File: config.mk
export PLATFORM = ihp-sg13g2
export DESIGN_NAME = pc_branch_unit
export DESIGN_NICKNAME = d
export VERILOG_FILES = /design/src/rtl/branch_pkg.sv /design/src/rtl/ras_stack.sv /design/src/rtl/pc_branch_unit.sv
export SDC_FILE = /design/constraint.sdc
export NUM_CORES = 1
export LEC_CHECK = 0
export BUFFER_PORTS_ARGS = -buffer_cell sg13g2_buf_2
export CORE_MARGIN = 35
export CORE_UTILIZATION = 35
export CTS_CLUSTER_SIZE = 6
export DETAILED_ROUTE_END_ITERATION = 7
export GPL_TIMING_DRIVEN = 1
export SLEW_MARGIN = 10
export SYNTH_ARGS = -nofsm -noshare
export SYNTH_HDL_FRONTEND = slang
export SYNTH_SLANG_ARGS = --single-unit
File: constraint.sdc
create_clock -name clk -period 6.34 [get_ports clk]
set_clock_uncertainty 0.1 [all_clocks]
set_input_delay 0.634 -clock clk [delete_from_list [all_inputs] [get_ports clk]]
set_output_delay 0.634 -clock clk [all_outputs]
set_load 0.02 [all_outputs]
File: src/rtl/branch_pkg.sv
// rtl/branch_pkg.sv - condition and next-PC source encodings shared with decode
package branch_pkg;

  typedef enum logic [1:0] {
    COND_ALWAYS = 2'd0,
    COND_EQZ    = 2'd1,
    COND_NEZ    = 2'd2,
    COND_NEG    = 2'd3
  } cond_e;

  typedef enum logic [2:0] {
    SRC_FALL = 3'd0,
    SRC_ABS  = 3'd1,
    SRC_REL  = 3'd2,
    SRC_CALL = 3'd3,
    SRC_RET  = 3'd4
  } src_e;

endpackage

File: src/rtl/ras_stack.sv
// rtl/ras_stack.sv - return-address LIFO; push when full and pop when empty are ignored
module ras_stack #(
  parameter int DEPTH = 4,
  parameter int W     = 12
) (
  input  logic         clk,
  input  logic         reset_n,
  input  logic         push,
  input  logic         pop,
  input  logic [W-1:0] din,
  output logic [W-1:0] dout,
  output logic         full,
  output logic         empty
);

  localparam int PW = $clog2(DEPTH + 1);
  localparam int AW = (DEPTH > 1) ? $clog2(DEPTH) : 1;

  logic [W-1:0]  mem [DEPTH];
  logic [PW-1:0] ptr;
  logic [PW-1:0] top_idx;

  assign full    = (ptr == PW'(DEPTH));
  assign empty   = (ptr == '0);
  assign top_idx = ptr - 1'b1;
  assign dout    = mem[top_idx[AW-1:0]];

  always_ff @(posedge clk) begin
    if (!reset_n) begin
      ptr <= '0;
    end else if (push && !full) begin
      ptr <= ptr + 1'b1;
    end else if (pop && !empty) begin
      ptr <= ptr - 1'b1;
    end
  end

  // Entry contents carry no reset; only the pointer defines validity.
  always_ff @(posedge clk) begin
    if (push && !full) begin
      mem[ptr[AW-1:0]] <= din;
    end
  end

endmodule

File: src/rtl/pc_branch_unit.sv
// rtl/pc_branch_unit.sv - registered PC with conditional abs/rel jumps and call/return
// Optional return-address stack enabled by BRANCH_RAS_EN.
module pc_branch_unit
  import branch_pkg::*;
#(
  parameter int D         = 12,
  parameter int W         = 8,
  parameter int ABS_SHIFT = 2,
  parameter int RAS_DEPTH = 4
) (
  input  logic         clk,
  input  logic         reset_n,
  input  logic         stall,
  input  logic [1:0]   cond,
  input  logic         absjump_enable,
  input  logic         reljump_enable,
  input  logic         call_enable,
  input  logic         ret_enable,
  input  logic [W-1:0] val,
  input  logic [W-1:0] acc,
  output logic [D-1:0] pc_out,
  output logic         taken,
  output logic         ras_err
);

  logic [D-1:0]   fall_tgt;
  logic [D-1:0]   abs_tgt;
  logic [D-1:0]   rel_tgt;
  logic [D+W-1:0] abs_wide;
  logic           cond_ok;
  logic [D-1:0]   next_pc;
  src_e           src;
  logic           push;
  logic           pop;
  logic           err_set;
  logic           ret_req;
  logic           ras_full;
  logic           ras_empty;
  logic [D-1:0]   ras_top;

  assign fall_tgt = pc_out + 1'b1;
  assign abs_wide = {{D{1'b0}}, val} << ABS_SHIFT;
  assign abs_tgt  = abs_wide[D-1:0];
  assign rel_tgt  = pc_out + D'($signed(val));

  always_comb begin
    cond_ok = 1'b1;
    case (cond_e'(cond))
      COND_ALWAYS: cond_ok = 1'b1;
      COND_EQZ:    cond_ok = (acc == '0);
      COND_NEZ:    cond_ok = (acc != '0);
      COND_NEG:    cond_ok = acc[W-1];
      default:     cond_ok = 1'b1;
    endcase
  end

  // Priority ret > call > abs > rel; a ret on an empty stack falls through.
  always_comb begin
    src     = SRC_FALL;
    next_pc = fall_tgt;
    push    = 1'b0;
    pop     = 1'b0;
    err_set = 1'b0;
    if (ret_req) begin
      if (ras_empty) begin
        err_set = 1'b1;
      end else begin
        src     = SRC_RET;
        next_pc = ras_top;
        pop     = 1'b1;
      end
    end else if (call_enable) begin
      src     = SRC_CALL;
      next_pc = abs_tgt;
      push    = 1'b1;
      err_set = ras_full;
    end else if (absjump_enable && cond_ok) begin
      src     = SRC_ABS;
      next_pc = abs_tgt;
    end else if (reljump_enable && cond_ok) begin
      src     = SRC_REL;
      next_pc = rel_tgt;
    end
  end

  always_ff @(posedge clk) begin
    if (!reset_n) begin
      pc_out <= '0;
      taken  <= 1'b0;
    end else if (!stall) begin
      pc_out <= next_pc;
      taken  <= (src != SRC_FALL);
    end
  end

`ifdef BRANCH_RAS_EN
  assign ret_req = ret_enable;

  ras_stack #(
    .DEPTH (RAS_DEPTH),
    .W     (D)
  ) u_ras (
    .clk     (clk),
    .reset_n (reset_n),
    .push    (push && !stall),
    .pop     (pop && !stall),
    .din     (fall_tgt),
    .dout    (ras_top),
    .full    (ras_full),
    .empty   (ras_empty)
  );

  always_ff @(posedge clk) begin
    if (!reset_n) begin
      ras_err <= 1'b0;
    end else if (!stall && err_set) begin
      ras_err <= 1'b1;
    end
  end
`else
  logic unused_ras;

  assign ret_req    = 1'b0;
  assign ras_full   = 1'b0;
  assign ras_empty  = 1'b1;
  assign ras_top    = '0;
  assign ras_err    = 1'b0;
  assign unused_ras = ^{push, pop, err_set, ret_enable, (RAS_DEPTH != 0)};
`endif

endmodule

### Word-level counts from Yosys, hierarchy flattened

Cells that the tools add are included.

| storage, ports and cells | value |
|---|---|
| register bits after elaboration | 13 |
| bits of input ports | 25 |
| output and inout bits | 14 |
| logic and storage cells | 20 |

| operators by class | value |
|---|---|
| add/sub/neg operators | 2 |
| eq/ne operators | 3 |
| muxes and demuxes | 7 |
| reduce and logical (&&, ||, !) cells | 6 |

Operator list:

| operator | number |
|---|---|
| $mux W12 | 3 |
| $add A12 B1 Y12 const B | 1 |
| $add A12 B12 Y12 | 1 |
| $logic_not A8 Y1 | 1 |
| $reduce_bool A8 Y1 | 1 |
| $mux W2 | 3 |
| $eq A2 B2 Y1 const B | 2 |
| $pmux W1 S4 | 1 |
| $reduce_bool A3 Y1 | 1 |
| $eq A2 B1 Y1 const B | 1 |
| $logic_and A1 B1 Y1 | 2 |
| $logic_not A2 Y1 | 1 |

### Depth between registers and ports, before layout

Gate-level depths: netlist (run 1).

| depth | value |
|---|---|
| depth in word-level cells | 7 |
| gate-level depth with buffers | 12 |

### Worst setup path after synthesis (run 1)

OpenSTA, ideal clock, no wires.

| path | value |
|---|---|
| path kind | input to register |
| start point | input acc[2] |
| end point | register pc_out[7] |
| data arrival time | 2.352 ns |
| slack | 3.750 ns |
| stages on the path | 12 |
| path buffers | 2 |
| path through | nor4_2 a221oi_1 buf_4 or4_1 a221oi_1 a221oi_1 o21ai_1 buf_4 a21oi_2 nor2_1 mux2_1 nor4_1 |

| between the ends | value |
|---|---|
| word-level cells in the longest chain between the ends | 6 |
| elaborated cells between the ends (all ways) | 8 |
| those cells by class | mux (4); reduce/logical (4) |

Ends and longest elaborated chain:

| element | line | RTL |
|---|---|---|
| start, declared | pc_branch_unit.sv:20 | `input logic [W-1:0] acc,` |
| $reduce_bool A8 Y1 / $logic_not A8 Y1 (equally long branches) | pc_branch_unit.sv:51, pc_branch_unit.sv:50 |  |
| $pmux W1 S4 (*) | pc_branch_unit.sv:48 | `case (cond_e'(cond))` |
| $logic_and A1 B1 Y1 | pc_branch_unit.sv:80 | `end else if (reljump_enable && cond_ok) begin` |
| $mux W12 | pc_branch_unit.sv:80 |  |
| $mux W12 (*) | pc_branch_unit.sv:77 | `end else if (absjump_enable && cond_ok) begin` |
| $mux W12 (*) | pc_branch_unit.sv:72 | `end else if (call_enable) begin` |
| end signal, assigned | pc_branch_unit.sv:91 | `pc_out <= next_pc;` |
| end, declared | pc_branch_unit.sv:21 | `output logic [D-1:0] pc_out,` |

Every way passes the cells marked *; elsewhere a longest branch is shown, timed or not.
A chain may end at the register's enable or synchronous reset.

### Worst setup path after layout (run 1)

| path | value |
|---|---|
| start point | input acc[7] |
| end point | register pc_out[7] |

Same word-level chain as after synthesis.

==> key figures, run 1 <==
Die
  – Inserted tap cell count: 0
  – Io pins: 39
  – Std cell rows: 22
  – Horizontal extent of the die: 159 um
  – Initial cell density of the core: 37.5%
  – Std-Cell Core Area: 7340 um2
  – Die outline height: 159 um
  – DIE AREA: roughly 25,000 um2

Pwr
  – Worst supply voltage drop on vdd: 0.581 mV
  – Reported net switching power: 0.0544 mW
  – Leakage Power: 263 nW
  – Part of the power in combinational logic: a little under a quarter
  – Switching share of power: 26.2%
  – Power per cell area: 64.7 nW/um2
  – Internal power: 0.153 mW
  – Clock share of power: between 10% and 20%
  – Total power after layout: 0.207 mW
  – Flop pwr share: 58.3%

Final layout
  – Area of the multi-input gates: 1900 um2
  – Final core utilization: 43.7%
  – Number of diodes added for antenna fixing: 0
  – Count of nets after finishing: 310
  – Area added between synthesis and finish: 16.5%
  – Area taken by flip-flops and latches: 637 um2
  – Filler cell count in the final layout: 498
  – Final cell count without fillers: 284
  – Fraction of final layout cells sized beyond drive strength 1: between 10% and 20%

Detailed routing
  – Routed wl Metal3: 3070 um
  – Detail Route Antenna Nets: 0
  – Wire length on Metal2: 3840 um
  – Pre-Repair DR Iteration Count: 4
  – Total via count in the routed design: ~1,800
  – Detailed router's first-iteration violation count: 78
  – Routed length on Metal4: 139 um
  – Final routed DRC violation total: 0
  – Via-to-Cell Ratio: 6.17
  – Detailed Route WL: 7050 um
  – Average wire length per cell after detail routing: 24.8 um

Yosys
  – Ys flop type: sg13g2_dfrbpq_1
  – Synthesis warning total: 1
  – Instance count of the mapped netlist: 231
  – Post-Synthesis Mean Instance Area: 11.9 um2
  – Cell type with the highest aggregate area in the netlist: sg13g2_dfrbpq_1
  – Area fraction of the dominant cell type after synthesis: 23.1%
  – Register area share after synthesis: 23.1%
  – Netlist area before placement: ~2800 um2
  – Seq cells post-synth: 13
  – Distinct cell type count after synthesis: 34
  – Biggest area contributors in the synthesized netlist: sg13g2_dfrbpq_1 23%, sg13g2_o21ai_1 8.2%, sg13g2_nand3_1 6.3%, sg13g2_nand2_1 5.8%, sg13g2_a21oi_1 5.3%

STA
  – Number of pins with negative max-slew slack in the final report: 0
  – Crit path time final: 2.87 ns
  – Transition time at the pin with the least slew margin: 0.333 ns
  – Final period util: 45.3%
  – Hold Fails Final Rpt: 0
  – Slew headroom: 86.7%
  – Max-fanout violation count: 0
  – Unrepaired setup endpoints after global routing: no
  – Total Negative Setup Slacks: 0 ns
  – Maximum clock frequency: 348 MHz
  – Final worst setup slack: 3.47 ns
  – Final setup violation count: 0

GRT
  – Via count of the first global-routing pass: ~1,700
  – Initial antenna violation count: 0
  – Global-route wire length before repair: 10,700 um
  – Maximum number of pins on one net before global-route repair: 9
  – Total global routing overflow: 0
  – Global router's overall resource usage: under 10%

Flow run
  – Max-Cap Viols: 0

Status
  – Status: completed

Worst setup path
  – Launching point of the worst reg2reg path: pc_out[0]
  – Element type at the critical path start: input port
  – Crit-path max FO: 8
  – Worst setup path class: in2reg
  – Arrival time at the worst endpoint: 2.81 ns
  – Required time at the worst-slack endpoint: 6.28 ns
  – Worst setup slack for register-to-register paths: 3.98 ns
  – Critical Path Sink Type: flip-flop
  – Register-to-Register Path Depth: 11
  – Capture instance of the worst register-to-register path: pc_out[7]

Clock network
  – H-tree depth reported by CTS: 1
  – Hold_buf cts: 0
  – Clk root buf: sg13g2_buf_4
  – Clock tree from TritonCTS: done
  – Number of buffers added by the clock tree synthesis step: 3
  – PostCTS Resize Cnt: 0
  – Post CTS Setup Buffer Count: 0
  – TritonCTS sink count: 13
  – Clk buf depth: 2
  – Clock-pin slew reported for the worst setup and hold paths after clock tree synthesis: ~0.050 ns
  – Worst-skew pair later-pin latency: 0.18 ns

Min path
  – Min-Delay Endpoint: taken
  – Kind of path behind the tightest hold check: reg2reg
  – Min-delay src: taken
  – Worst hold stages: 2

Place
  – Routability Congestion: 0.500
  – DP Wirelength: approximately 6000 um
  – Dpl ws: 3.31 ns
  – Number of port buffers: 36
  – Placed Instances: 280
==> placed cells by master (no fill, tap or decap), types with 7 or more instances in the layout <==
cell / instances
sg13g2_and2_1: 10
sg13g2_nor3_1: 12
sg13g2_buf_1: 17
sg13g2_a21o_1: 9
sg13g2_tiehi: 13
sg13g2_nand3_1: 19
sg13g2_dfrbpq_1: 13
sg13g2_o21ai_1: 25
sg13g2_a21oi_1: 16
sg13g2_nand4_1: 8
sg13g2_nor4_1: 7
sg13g2_nand2_1: 22
sg13g2_inv_1: 14
sg13g2_nor2_1: 16
sg13g2_buf_2: 36
==> power by group through the flow <==
stage / clock network [mW] / logic [mW] / registers, mW
floorplan: 0 / 0.0281 / 0.124
global placement: 0 / 0.0479 / 0.122
detailed placement: 0 / 0.0482 / 0.123
CTS: 0.0400 / 0.0485 / 0.121
global route: 0.0430 / 0.0537 / 0.121
finish: 0.0379 / 0.0487 / 0.121
==> worst max-delay path by stage <==
stage / depth (start not counted) / start / to
after CTS: 13 / acc[2] / pc_out[11]
after global placement: 13 / acc[4] / pc_out[11]
after global routing: 13 / acc[2] / pc_out[11]
after detailed placement: 13 / acc[2] / pc_out[11]
final: 13 / acc[7] / pc_out[7]
after floorplan: 12 / acc[2] / pc_out[7]
==> flip-flops by register name, summed over array words and instances, names as in the netlist <==
name,count
pc_out,12
taken,1
==> stage by stage <==
step	cell area [um2]	hold WS, ns
2_1_floorplan	2840	0.262
3_3_place_gp	3160	0.216
3_5_place_dp	3160	0.217
4_1_cts	3210	0.233
5_1_grt	3210	0.253
6_report	3210	0.232
==> kinds of logic after synthesis <==
family                 count (synthesis)  synth area share, %
XOR/XNOR                               4                 2.11
flip-flops                            13                 23.1
multiplexers                           3                 1.98
AO/OA/AOI/OAI                         65                 24.8
other                                  2                0.527
AND/OR/NAND/NOR                      115                 40.1
buffers and inverters                 29                 7.38
==> layer usage <==
| layer | GRT usage (%) | share of wire [%] | vias to the layer above |
|---|---|---|---|
| Metal1 | - | - | 941 |
| Metal2 | 8.77 | 55 | 785 |
| Metal3 | 5.89 | 44 | 25 |
| Metal4 | 0 | 2.0 | 0 |
| Metal5 | 0 | 0 | - |
==> worst max-delay path: stages <==
cell,delay (ns)
sg13g2_buf_2,0.07
sg13g2_nor4_2,0.05
sg13g2_a221oi_1,0.17
sg13g2_buf_1,0.20
sg13g2_nor3_2,0.13
sg13g2_a221oi_1,0.32
sg13g2_a221oi_1,0.21
sg13g2_o21ai_1,0.23
sg13g2_buf_1,0.22
sg13g2_a21oi_2,0.11
sg13g2_nor2_1,0.12
sg13g2_mux2_1,0.19
sg13g2_nor4_1,0.14
==> Yosys cell counts (2+ instances only) <==
master            n
sg13g2_o21ai_1   25
sg13g2_nand2_1   22
sg13g2_nand3_1   19
sg13g2_a21oi_1   16
sg13g2_nor2_1    16
sg13g2_buf_1     13
sg13g2_dfrbpq_1  13
sg13g2_inv_1     13
sg13g2_nor3_1    12
sg13g2_and2_1    10
sg13g2_a21o_1     9
sg13g2_nand4_1    8
sg13g2_nor4_1     7
sg13g2_a221oi_1   6
sg13g2_a22oi_1    6
sg13g2_or4_1      6
sg13g2_mux2_1     3
sg13g2_a21o_2     2
sg13g2_and3_1     2
sg13g2_and3_2     2
sg13g2_buf_4      2
sg13g2_nand3b_1   2
sg13g2_nor3_2     2
sg13g2_nor4_2     2
sg13g2_or2_1      2
sg13g2_xnor2_1    2
sg13g2_xor2_1     2
==> layout make-up <==
| type | instances | share of cell area [%] |
|---|---|---|
| multi-input cells | 187 | 59.2 |
| flip-flops and latches | 13 | 19.9 |
| repair buffers | 53 | 14.0 |
| tie cells | 14 | 3.17 |
| inverters | 13 | 2.21 |
| clock buffers | 3 | 1.36 |
| clock inverters | 1 | 0.170 |
No activity file was read; power rests on OpenSTA's default activity.
==> run 2: changes to the inputs <==
Settings changed: ABC_AREA from default to 1.
Clock period 6.34 ns to 2.5 ns, I/O delays scaled along.
==> run 2 against run 1 <==
Net effect:
- non-clock buffer count is 12 lower
- final area is 24% lower
- via count is 38% lower
- synthesized area is 28% lower
- critical path type unchanged
- critical endpoint is now pc_out[11]
- largest power group unchanged
- highest routed layer unchanged
==> key figures, run 2 <==
Status
  – Status: completed

STA
  – Final setup violation count: 0 (unchanged)
  – Number of pins with negative max-slew slack in the final report: 0 (unchanged)
  – Final period util: 83.3%
  – Hold Fails Final Rpt: 0 (unchanged)
  – Total Negative Setup Slacks: 0 ns (unchanged)
  – Slew headroom: 91.6% (+4.9 points)
  – Transition time at the pin with the least slew margin: 0.210 ns (-0.124 ns)
  – Max-fanout violation count: 0 (unchanged)
  – Maximum clock frequency: 480 MHz
  – Unrepaired setup endpoints after global routing: no
  – Crit path time final: 2.08 ns
  – Final worst setup slack: 0.418 ns (-3.05 ns)

Yosys
  – Post-Synthesis Mean Instance Area: 12.5 um2 (+4.9%)
  – Synthesis warning total: 1 (unchanged)
  – Fraction of synthesized area in multiplexers: 0% (-2.0 points)
  – Distinct cell type count after synthesis: 29 (-15%)
  – Register area share after synthesis: 32.2% (+9.1 points)
  – Seq cells post-synth: 13 (unchanged)
  – XOR/XNOR share of the synthesized area: 3.67% (+1.6 points)
  – Biggest area contributors in the synthesized netlist: sg13g2_dfrbpq_1 32%, sg13g2_a21oi_1 14%, sg13g2_nand2_1 7.7%, sg13g2_nand2_2 7.2%, sg13g2_o21ai_1 6.9%
  – Area fraction of the dominant cell type after synthesis: 32.2% (+9.1 points)
  – Instance count of the mapped netlist: 158 (-32%)
  – Most frequently used cell type in the post-synthesis netlist: sg13g2_a21oi_1
  – Fraction of the mapped netlist area in compound gates: 24.9% (+0.12 points)
  – Cell type with the highest aggregate area in the netlist: sg13g2_dfrbpq_1
  – Basic-gate share of the synthesized area counting and, or, nand and nor cells: 31.7% (-8.4 points)
  – Main combinational cell family by area after synthesis: simple AND/OR/NAND/NOR gates
  – Ys flop type: sg13g2_dfrbpq_1
  – Ranking of synthesized cells by instance count: 30 x sg13g2_a21oi_1, 21 x sg13g2_nand2_1, 15 x sg13g2_o21ai_1
  – Netlist area before placement: 1980 um2 (-28%)

Place
  – Routability Congestion: 0.533 (+6.6%)
  – Placed Instances: 206 (-26%)
  – Dpl ws: 0.218 ns (-3.09 ns)
  – DP Wirelength: 3970 um (-33%)
  – Number of port buffers: 36 (unchanged)

Clock network
  – Clk buf depth: 2 (unchanged)
  – TritonCTS sink count: 13 (unchanged)
  – PostCTS Resize Cnt: 0 (unchanged)
  – Clk root buf: sg13g2_buf_4
  – Clock-pin slew reported for the worst setup and hold paths after clock tree synthesis: 0.05 ns (about the same)
  – Hold_buf cts: 0 (unchanged)
  – Worst-skew pair later-pin latency: 0.18 ns (about the same)
  – Post CTS Setup Buffer Count: 0 (unchanged)
  – Clock tree from TritonCTS: done
  – H-tree depth reported by CTS: 1 (unchanged)
  – Number of buffers added by the clock tree synthesis step: 3 (unchanged)

Detailed routing
  – Wire length on Metal2: 2310 um (-40%)
  – Average wire length per cell after detail routing: 22.1 um (-11%)
  – Via-to-Cell Ratio: 5.16 (-16%)
  – Routed length on Metal4: 54 um (-61%)
  – Final routed DRC violation total: 0 (unchanged)
  – Pre-Repair DR Iteration Count: 4 (unchanged)
  – Detailed Route WL: 4640 um (-34%)
  – Routed wl Metal3: 2280 um (-26%)
  – Total via count in the routed design: 1,084 (-38%)
  – Detail Route Antenna Nets: 0 (unchanged)
  – Detailed router's first-iteration violation count: 43 (-45%)

Pwr
  – Worst supply voltage drop on vdd: 3.07 mV (+430%)
  – Leakage Power: 191 nW (-27%)
  – Power per cell area: 205 nW/um2 (+220%)

GRT
  – Global router's overall resource usage: 2.84% (-0.75 points)
  – Global-route wire length before repair: 6760 um (-37%)
  – Total global routing overflow: 0 (unchanged)
  – Maximum number of pins on one net before global-route repair: 9 (unchanged)
  – Via count of the first global-routing pass: 1,076 (-37%)
  – Initial antenna violation count: 0 (unchanged)

Worst setup path
  – Crit-path max FO: 4 (-4)
  – Element type at the critical path start: input port
  – Worst setup path class: in2reg
  – Required time at the worst-slack endpoint: 2.45 ns (-3.83 ns)
  – Arrival time at the worst endpoint: 2.04 ns (-0.77 ns)
  – Critical Path Sink Type: flip-flop

Final layout
  – Register containing the most flip-flops in the final layout: pc_out
  – Fraction of final layout cells sized beyond drive strength 1: 31.4% (+15 points)
  – Area added between synthesis and finish: 22.7%
  – Final cell count without fillers: 210 (-26%)
  – Final core utilization: 45.1% (+1.4 points)
  – Most common library cell in the layout ignoring fill and taps: sg13g2_buf_2
  – Number of flip-flops under the largest register name: 12 (unchanged)
  – Count of nets after finishing: 236 (-24%)
  – Largest registers: pc_out (12), taken (1)
  – Most frequent cells in the layout: 36 x sg13g2_buf_2, 30 x sg13g2_a21oi_1, 21 x sg13g2_nand2_1, 15 x sg13g2_o21ai_1
  – Number of diodes added for antenna fixing: 0 (unchanged)

Die
  – Std cell rows: 19 (-14%)
  – Io pins: 39 (unchanged)
  – Inserted tap cell count: 0 (unchanged)
  – Horizontal extent of the die: 145 um (-8.6%)
  – Std-Cell Core Area: 5380 um2 (-27%)
  – Die outline height: 145 um (-8.6%)
  – Initial cell density of the core: 36.7% (-0.76 points)
  – DIE AREA: 21,100 um2 (-16%)

Flow run
  – Max-Cap Viols: 0 (unchanged)

Min path
  – Kind of path behind the tightest hold check: in2reg
[run 2: cell types whose count changed after synthesis, moves of 9 or more]
cell            change
sg13g2_a21oi_1     +14
sg13g2_and2_1       -9
sg13g2_buf_1       -10
sg13g2_nand2_2     +13
sg13g2_nor2_1      -14
sg13g2_nor3_1      -11
sg13g2_o21ai_1     -10
[run 2: cell type report]
cell class	instances	area, um2
fill	366	2950
clock buffer	3	43.5
multi-input combinational	124	1190
clock inverter	1	5.44
inverter	14	83.5
sequential	13	637
tie	14	102
timing repair buffer	41	363
[run 2: power breakdown]
part	internal (mW)	total (mW)	switching, mW
Sequential	0.294	0.301	0.00709
Combinational	0.0411	0.100	0.0590
Clock	0.0456	0.0954	0.0496
[run 2: worst max-delay path, cell delays in order]
cell	delay, ns
sg13g2_buf_2	0.06
sg13g2_nor2_2	0.06
sg13g2_nand2_2	0.05
sg13g2_nor2_2	0.07
sg13g2_nand2_1	0.05
sg13g2_nand2_1	0.05
sg13g2_nand2_2	0.07
sg13g2_nand3_1	0.07
sg13g2_nand2_2	0.08
sg13g2_o21ai_1	0.18
sg13g2_nand2_2	0.08
sg13g2_nand2_2	0.05
sg13g2_nand2_2	0.05
sg13g2_nand2_2	0.05
sg13g2_nand2_2	0.07
sg13g2_nand3_1	0.06
sg13g2_nand3_1	0.10
sg13g2_nand2_1	0.06
sg13g2_nand3_1	0.11
sg13g2_nand2_2	0.07
sg13g2_nand2_2	0.05
sg13g2_nand3_1	0.06
sg13g2_nand2_1	0.05
sg13g2_nand2_1	0.04
sg13g2_nand3_1	0.07
sg13g2_a21oi_1	0.07
[run 2: worst paths after layout]
path               from          to  slack, ns  cells after the start
max              acc[4]  pc_out[11]       0.42                     26
min             reset_n   pc_out[8]       0.17                      3
max reg2reg   pc_out[0]  pc_out[11]       0.75                     18
min reg2reg  pc_out[10]  pc_out[10]       0.23                      2
[run 2: metrics by stage]
stage / hold slack [ns] / area [um2] / total power [mW]
6_report: 0.165 / 2420 / 0.497
3_5_place_dp: 0.218 / 2380 / 0.406
2_1_floorplan: 0.256 / 2060 / 0.370
4_1_cts: 0.158 / 2420 / 0.504
5_1_grt: 0.166 / 2420 / 0.523
3_3_place_gp: 0.220 / 2380 / 0.405
[run 2: cell families (layout without fill, tap and decap cells)]
group / count (synthesis) / count (layout)
AOI/OAI and AO/OA: 52 / 52
xor gates and xnor gates: 5 / 5
buffers and inverters: 19 / 59
DFF: 13 / 13
other: 2 / 14
and+or+nand+nor: 67 / 67
[run 2: layer usage]
metal	part of all wire, %	GRT usage [%]	vias up
Metal5	0	0	-
Metal1	-	-	631
Metal3	49	5.25	11
Metal4	1.2	0	0
Metal2	50	6.20	442
==> run 3: changes to the inputs <==
Clock period 2.5 ns to 1.85 ns, I/O delays scaled along.
==> run 3 against run 2 <==
Net effect:
- the run now ends with negative setup slack unresolved
- total power is 44% higher
- via count is 22% higher
- non-clock buffer count is 57 higher
- largest cell class unchanged
- largest power group unchanged
- highest routed layer unchanged
==> key figures, run 3 (same netlist as run 2, synthesis figures left out) <==
Status
  – Status: finished with violations
  – Violations in the final reports: negative setup slack

Final layout
  – Number of diodes added for antenna fixing: 0 (unchanged)
  – Largest registers: pc_out (12), taken (1)
  – Count of nets after finishing: 293 (+24%)
  – Register containing the most flip-flops in the final layout: pc_out
  – Final cell count without fillers: 267 (+27%)
  – Area added between synthesis and finish: 51.6%
  – Number of flip-flops under the largest register name: 12 (unchanged)
  – Most frequent cells in the layout: 59 x sg13g2_buf_1, 33 x sg13g2_buf_2, 27 x sg13g2_a21oi_1, 18 x sg13g2_nand2_2, 16 x sg13g2_nand2_1
  – Final core utilization: 55.7% (+11 points)
  – Fraction of final layout cells sized beyond drive strength 1: 30.0% (-1.5 points)
  – Most common library cell in the layout ignoring fill and taps: sg13g2_buf_1
  – Final instance area: 3000 um2 (+24%)

GRT
  – Initial antenna violation count: 0 (unchanged)
  – Global-route wire length before repair: 8360 um (+24%)
  – Most congested layer reported by global routing: Metal2
  – Metal4 demand-to-capacity share in global routing: 0% (unchanged)
  – Global router's overall resource usage: 3.46% (+0.61 points)
  – Fraction of Metal3 tracks used by global routing: 5.87% (+0.62 points)
  – Maximum number of pins on one net before global-route repair: 9 (unchanged)
  – Routing usage on Metal2: 8.19% (+2.0 points)
  – Total global routing overflow: 0 (unchanged)
  – Via count of the first global-routing pass: 1,320 (+23%)

Worst setup path
  – Register-to-Register Path Depth: 19 (+1)
  – Crit-path max FO: 3 (-1)
  – Dominant delay contributor by cell family on the critical path: simple AND/OR/NAND/NOR gates
  – Arrival time at the worst endpoint: 1.89 ns (-0.15 ns)
  – CP max stage cell: sg13g2_o21ai_1
  – Launching point of the worst reg2reg path: pc_out[1]
  – Worst setup slack for register-to-register paths: 0.15 ns (-0.60 ns)
  – WP depth: 26 (unchanged)
  – Crit path buf inv count: 1 (unchanged)
  – Element type at the critical path start: input port
  – CP peak stage delay: 0.13 ns (-0.05 ns)
  – Critical path destination: pc_out[11]
  – Critical Path Sink Type: flip-flop
  – Required time at the worst-slack endpoint: 1.80 ns (-0.65 ns)
  – Launching element of the worst setup path: acc[1]
  – Capture instance of the worst register-to-register path: pc_out[11]
  – Most frequent cell on the critical path: sg13g2_nand2_2
  – Worst setup path class: in2reg

Detailed routing
  – Routed length on Metal4: 92 um (+70%)
  – Detailed Route WL: 5560 um (+20%)
  – Detail Route Antenna Nets: 0 (unchanged)
  – Detailed router's first-iteration violation count: 41 (-4.7%)
  – Wire length on Metal2: 2920 um (+26%)
  – Final routed DRC violation total: 0 (unchanged)
  – Routed wl Metal3: 2550 um (+12%)
  – Pre-Repair DR Iteration Count: 4 (unchanged)
  – Average wire length per cell after detail routing: 20.8 um (-5.9%)
  – Via-to-Cell Ratio: 4.95 (-4.2%)
  – Total via count in the routed design: 1,321 (+22%)

STA
  – Total Negative Setup Slacks: -0.227 ns (-0.227 ns)
  – Maximum clock frequency: 517 MHz
  – Slew headroom: 93.8% (+2.2 points)
  – Final period util: 105%
  – Hold Fails Final Rpt: 0 (unchanged)
  – Number of pins with negative max-slew slack in the final report: 0 (unchanged)
  – Crit path time final: 1.93 ns
  – Final hold slack: 0.0925 ns (-0.0729 ns)
  – Final worst setup slack: -0.0850 ns (-0.503 ns)
  – Final setup violation count: 3 (+3)
  – Unrepaired setup endpoints after global routing: yes
  – Transition time at the pin with the least slew margin: 0.156 ns (-0.0542 ns)
  – Max-fanout violation count: 0 (unchanged)

Place
  – Number of port buffers: 36 (unchanged)
  – DP Wirelength: 4280 um (+7.8%)
  – Routability Congestion: 0.537 (+0.75%)
  – Cell Area, Placed: 2570 um2 (+8.4%)
  – Placed Instances: 233 (+13%)
  – Dpl ws: -0.224 ns (-0.442 ns)

Die
  – Io pins: 39 (unchanged)
  – Initial cell density of the core: 36.7% (unchanged)
  – Die outline height: 145 um (unchanged)
  – Inserted tap cell count: 0 (unchanged)
  – Horizontal extent of the die: 145 um (unchanged)
  – DIE AREA: 21,100 um2 (unchanged)
  – Std cell rows: 19 (unchanged)
  – Std-Cell Core Area: 5380 um2 (unchanged)

Min path
  – Kind of path behind the tightest hold check: in2reg
  – Worst hold stages: 3 (unchanged)

Pwr
  – Power per cell area: 239 nW/um2 (+16%)
  – Leakage Power: 162 nW (-15%)
  – Total power after layout: 0.715 mW (+44%)
  – Worst supply voltage drop on vdd: 2.69 mV (-12%)

Clock network
  – Clock tree from TritonCTS: done
  – TritonCTS sink count: 13 (unchanged)
  – Clk buf depth: 2 (unchanged)
  – H-tree depth reported by CTS: 1 (unchanged)
  – Worst-skew pair later-pin latency: 0.18 ns (about the same)
  – Clk root buf: sg13g2_buf_4
  – Hold_buf cts: 0 (unchanged)
  – Clock-pin slew reported for the worst setup and hold paths after clock tree synthesis: 0.05 ns (about the same)
  – Number of buffers added by the clock tree synthesis step: 3 (unchanged)

Flow run
  – Max-Cap Viols: 0 (unchanged)
run 3: what timing repair did:
action	in CTS	in global routing
setup buffers	34	10
setup endpoints to repair	2	13
pin swaps	9	17
resized for setup	5	14
cloned	0	0
run 3: layer usage:
metal | vias up | share of wire [%]
Metal5 | - | 0
Metal4 | 0 | 1.7
Metal3 | 19 | 46
Metal2 | 554 | 52
Metal1 | 748 | -
run 3: final cells by class:
type	instances	area (um2)
fill	341	2380
timing repair buffer	98	891
sequential	13	637
multi-input combinational	124	1230
clock buffer	3	43.5
clock inverter	1	5.44
inverter	14	85.3
tie	14	102
run 3: how the worst min path moves through the flow:
stage / startpoint / to / slack, ns
after CTS: reset_n / pc_out[4] / 0.08
after floorplan: val[4] / pc_out[6] / 0.22
after detailed placement: pc_out[11] / pc_out[11] / 0.23
after global routing: reset_n / pc_out[4] / 0.09
after global placement: pc_out[11] / pc_out[11] / 0.22
final: reset_n / pc_out[4] / 0.09
run 3: where the power goes:
part | total [mW] | switching, mW | internal (mW)
logic | 0.177 | 0.0919 | 0.0849
registers | 0.408 | 0.0106 | 0.398
clock network | 0.129 | 0.0677 | 0.0617
total | 0.715 | 0.170 | 0.544
run 3: worst reg2reg max path, stage delays in order (launching register included):
cell,delay [ns]
sg13g2_dfrbpq_1,0.22
sg13g2_inv_1,0.04
sg13g2_nor2b_2,0.08
sg13g2_o21ai_1,0.13
sg13g2_nand2_2,0.07
sg13g2_nand2_2,0.04
sg13g2_nand2_2,0.05
sg13g2_nand2_2,0.04
sg13g2_nand2_2,0.05
sg13g2_nand3_1,0.06
sg13g2_nand3_1,0.12
sg13g2_nand2_2,0.05
sg13g2_nand3_1,0.11
sg13g2_nand2_2,0.07
sg13g2_nand2_2,0.05
sg13g2_nand3_1,0.05
sg13g2_nand2_1,0.05
sg13g2_nand2_1,0.04
sg13g2_nand3_1,0.07
sg13g2_a21oi_1,0.07
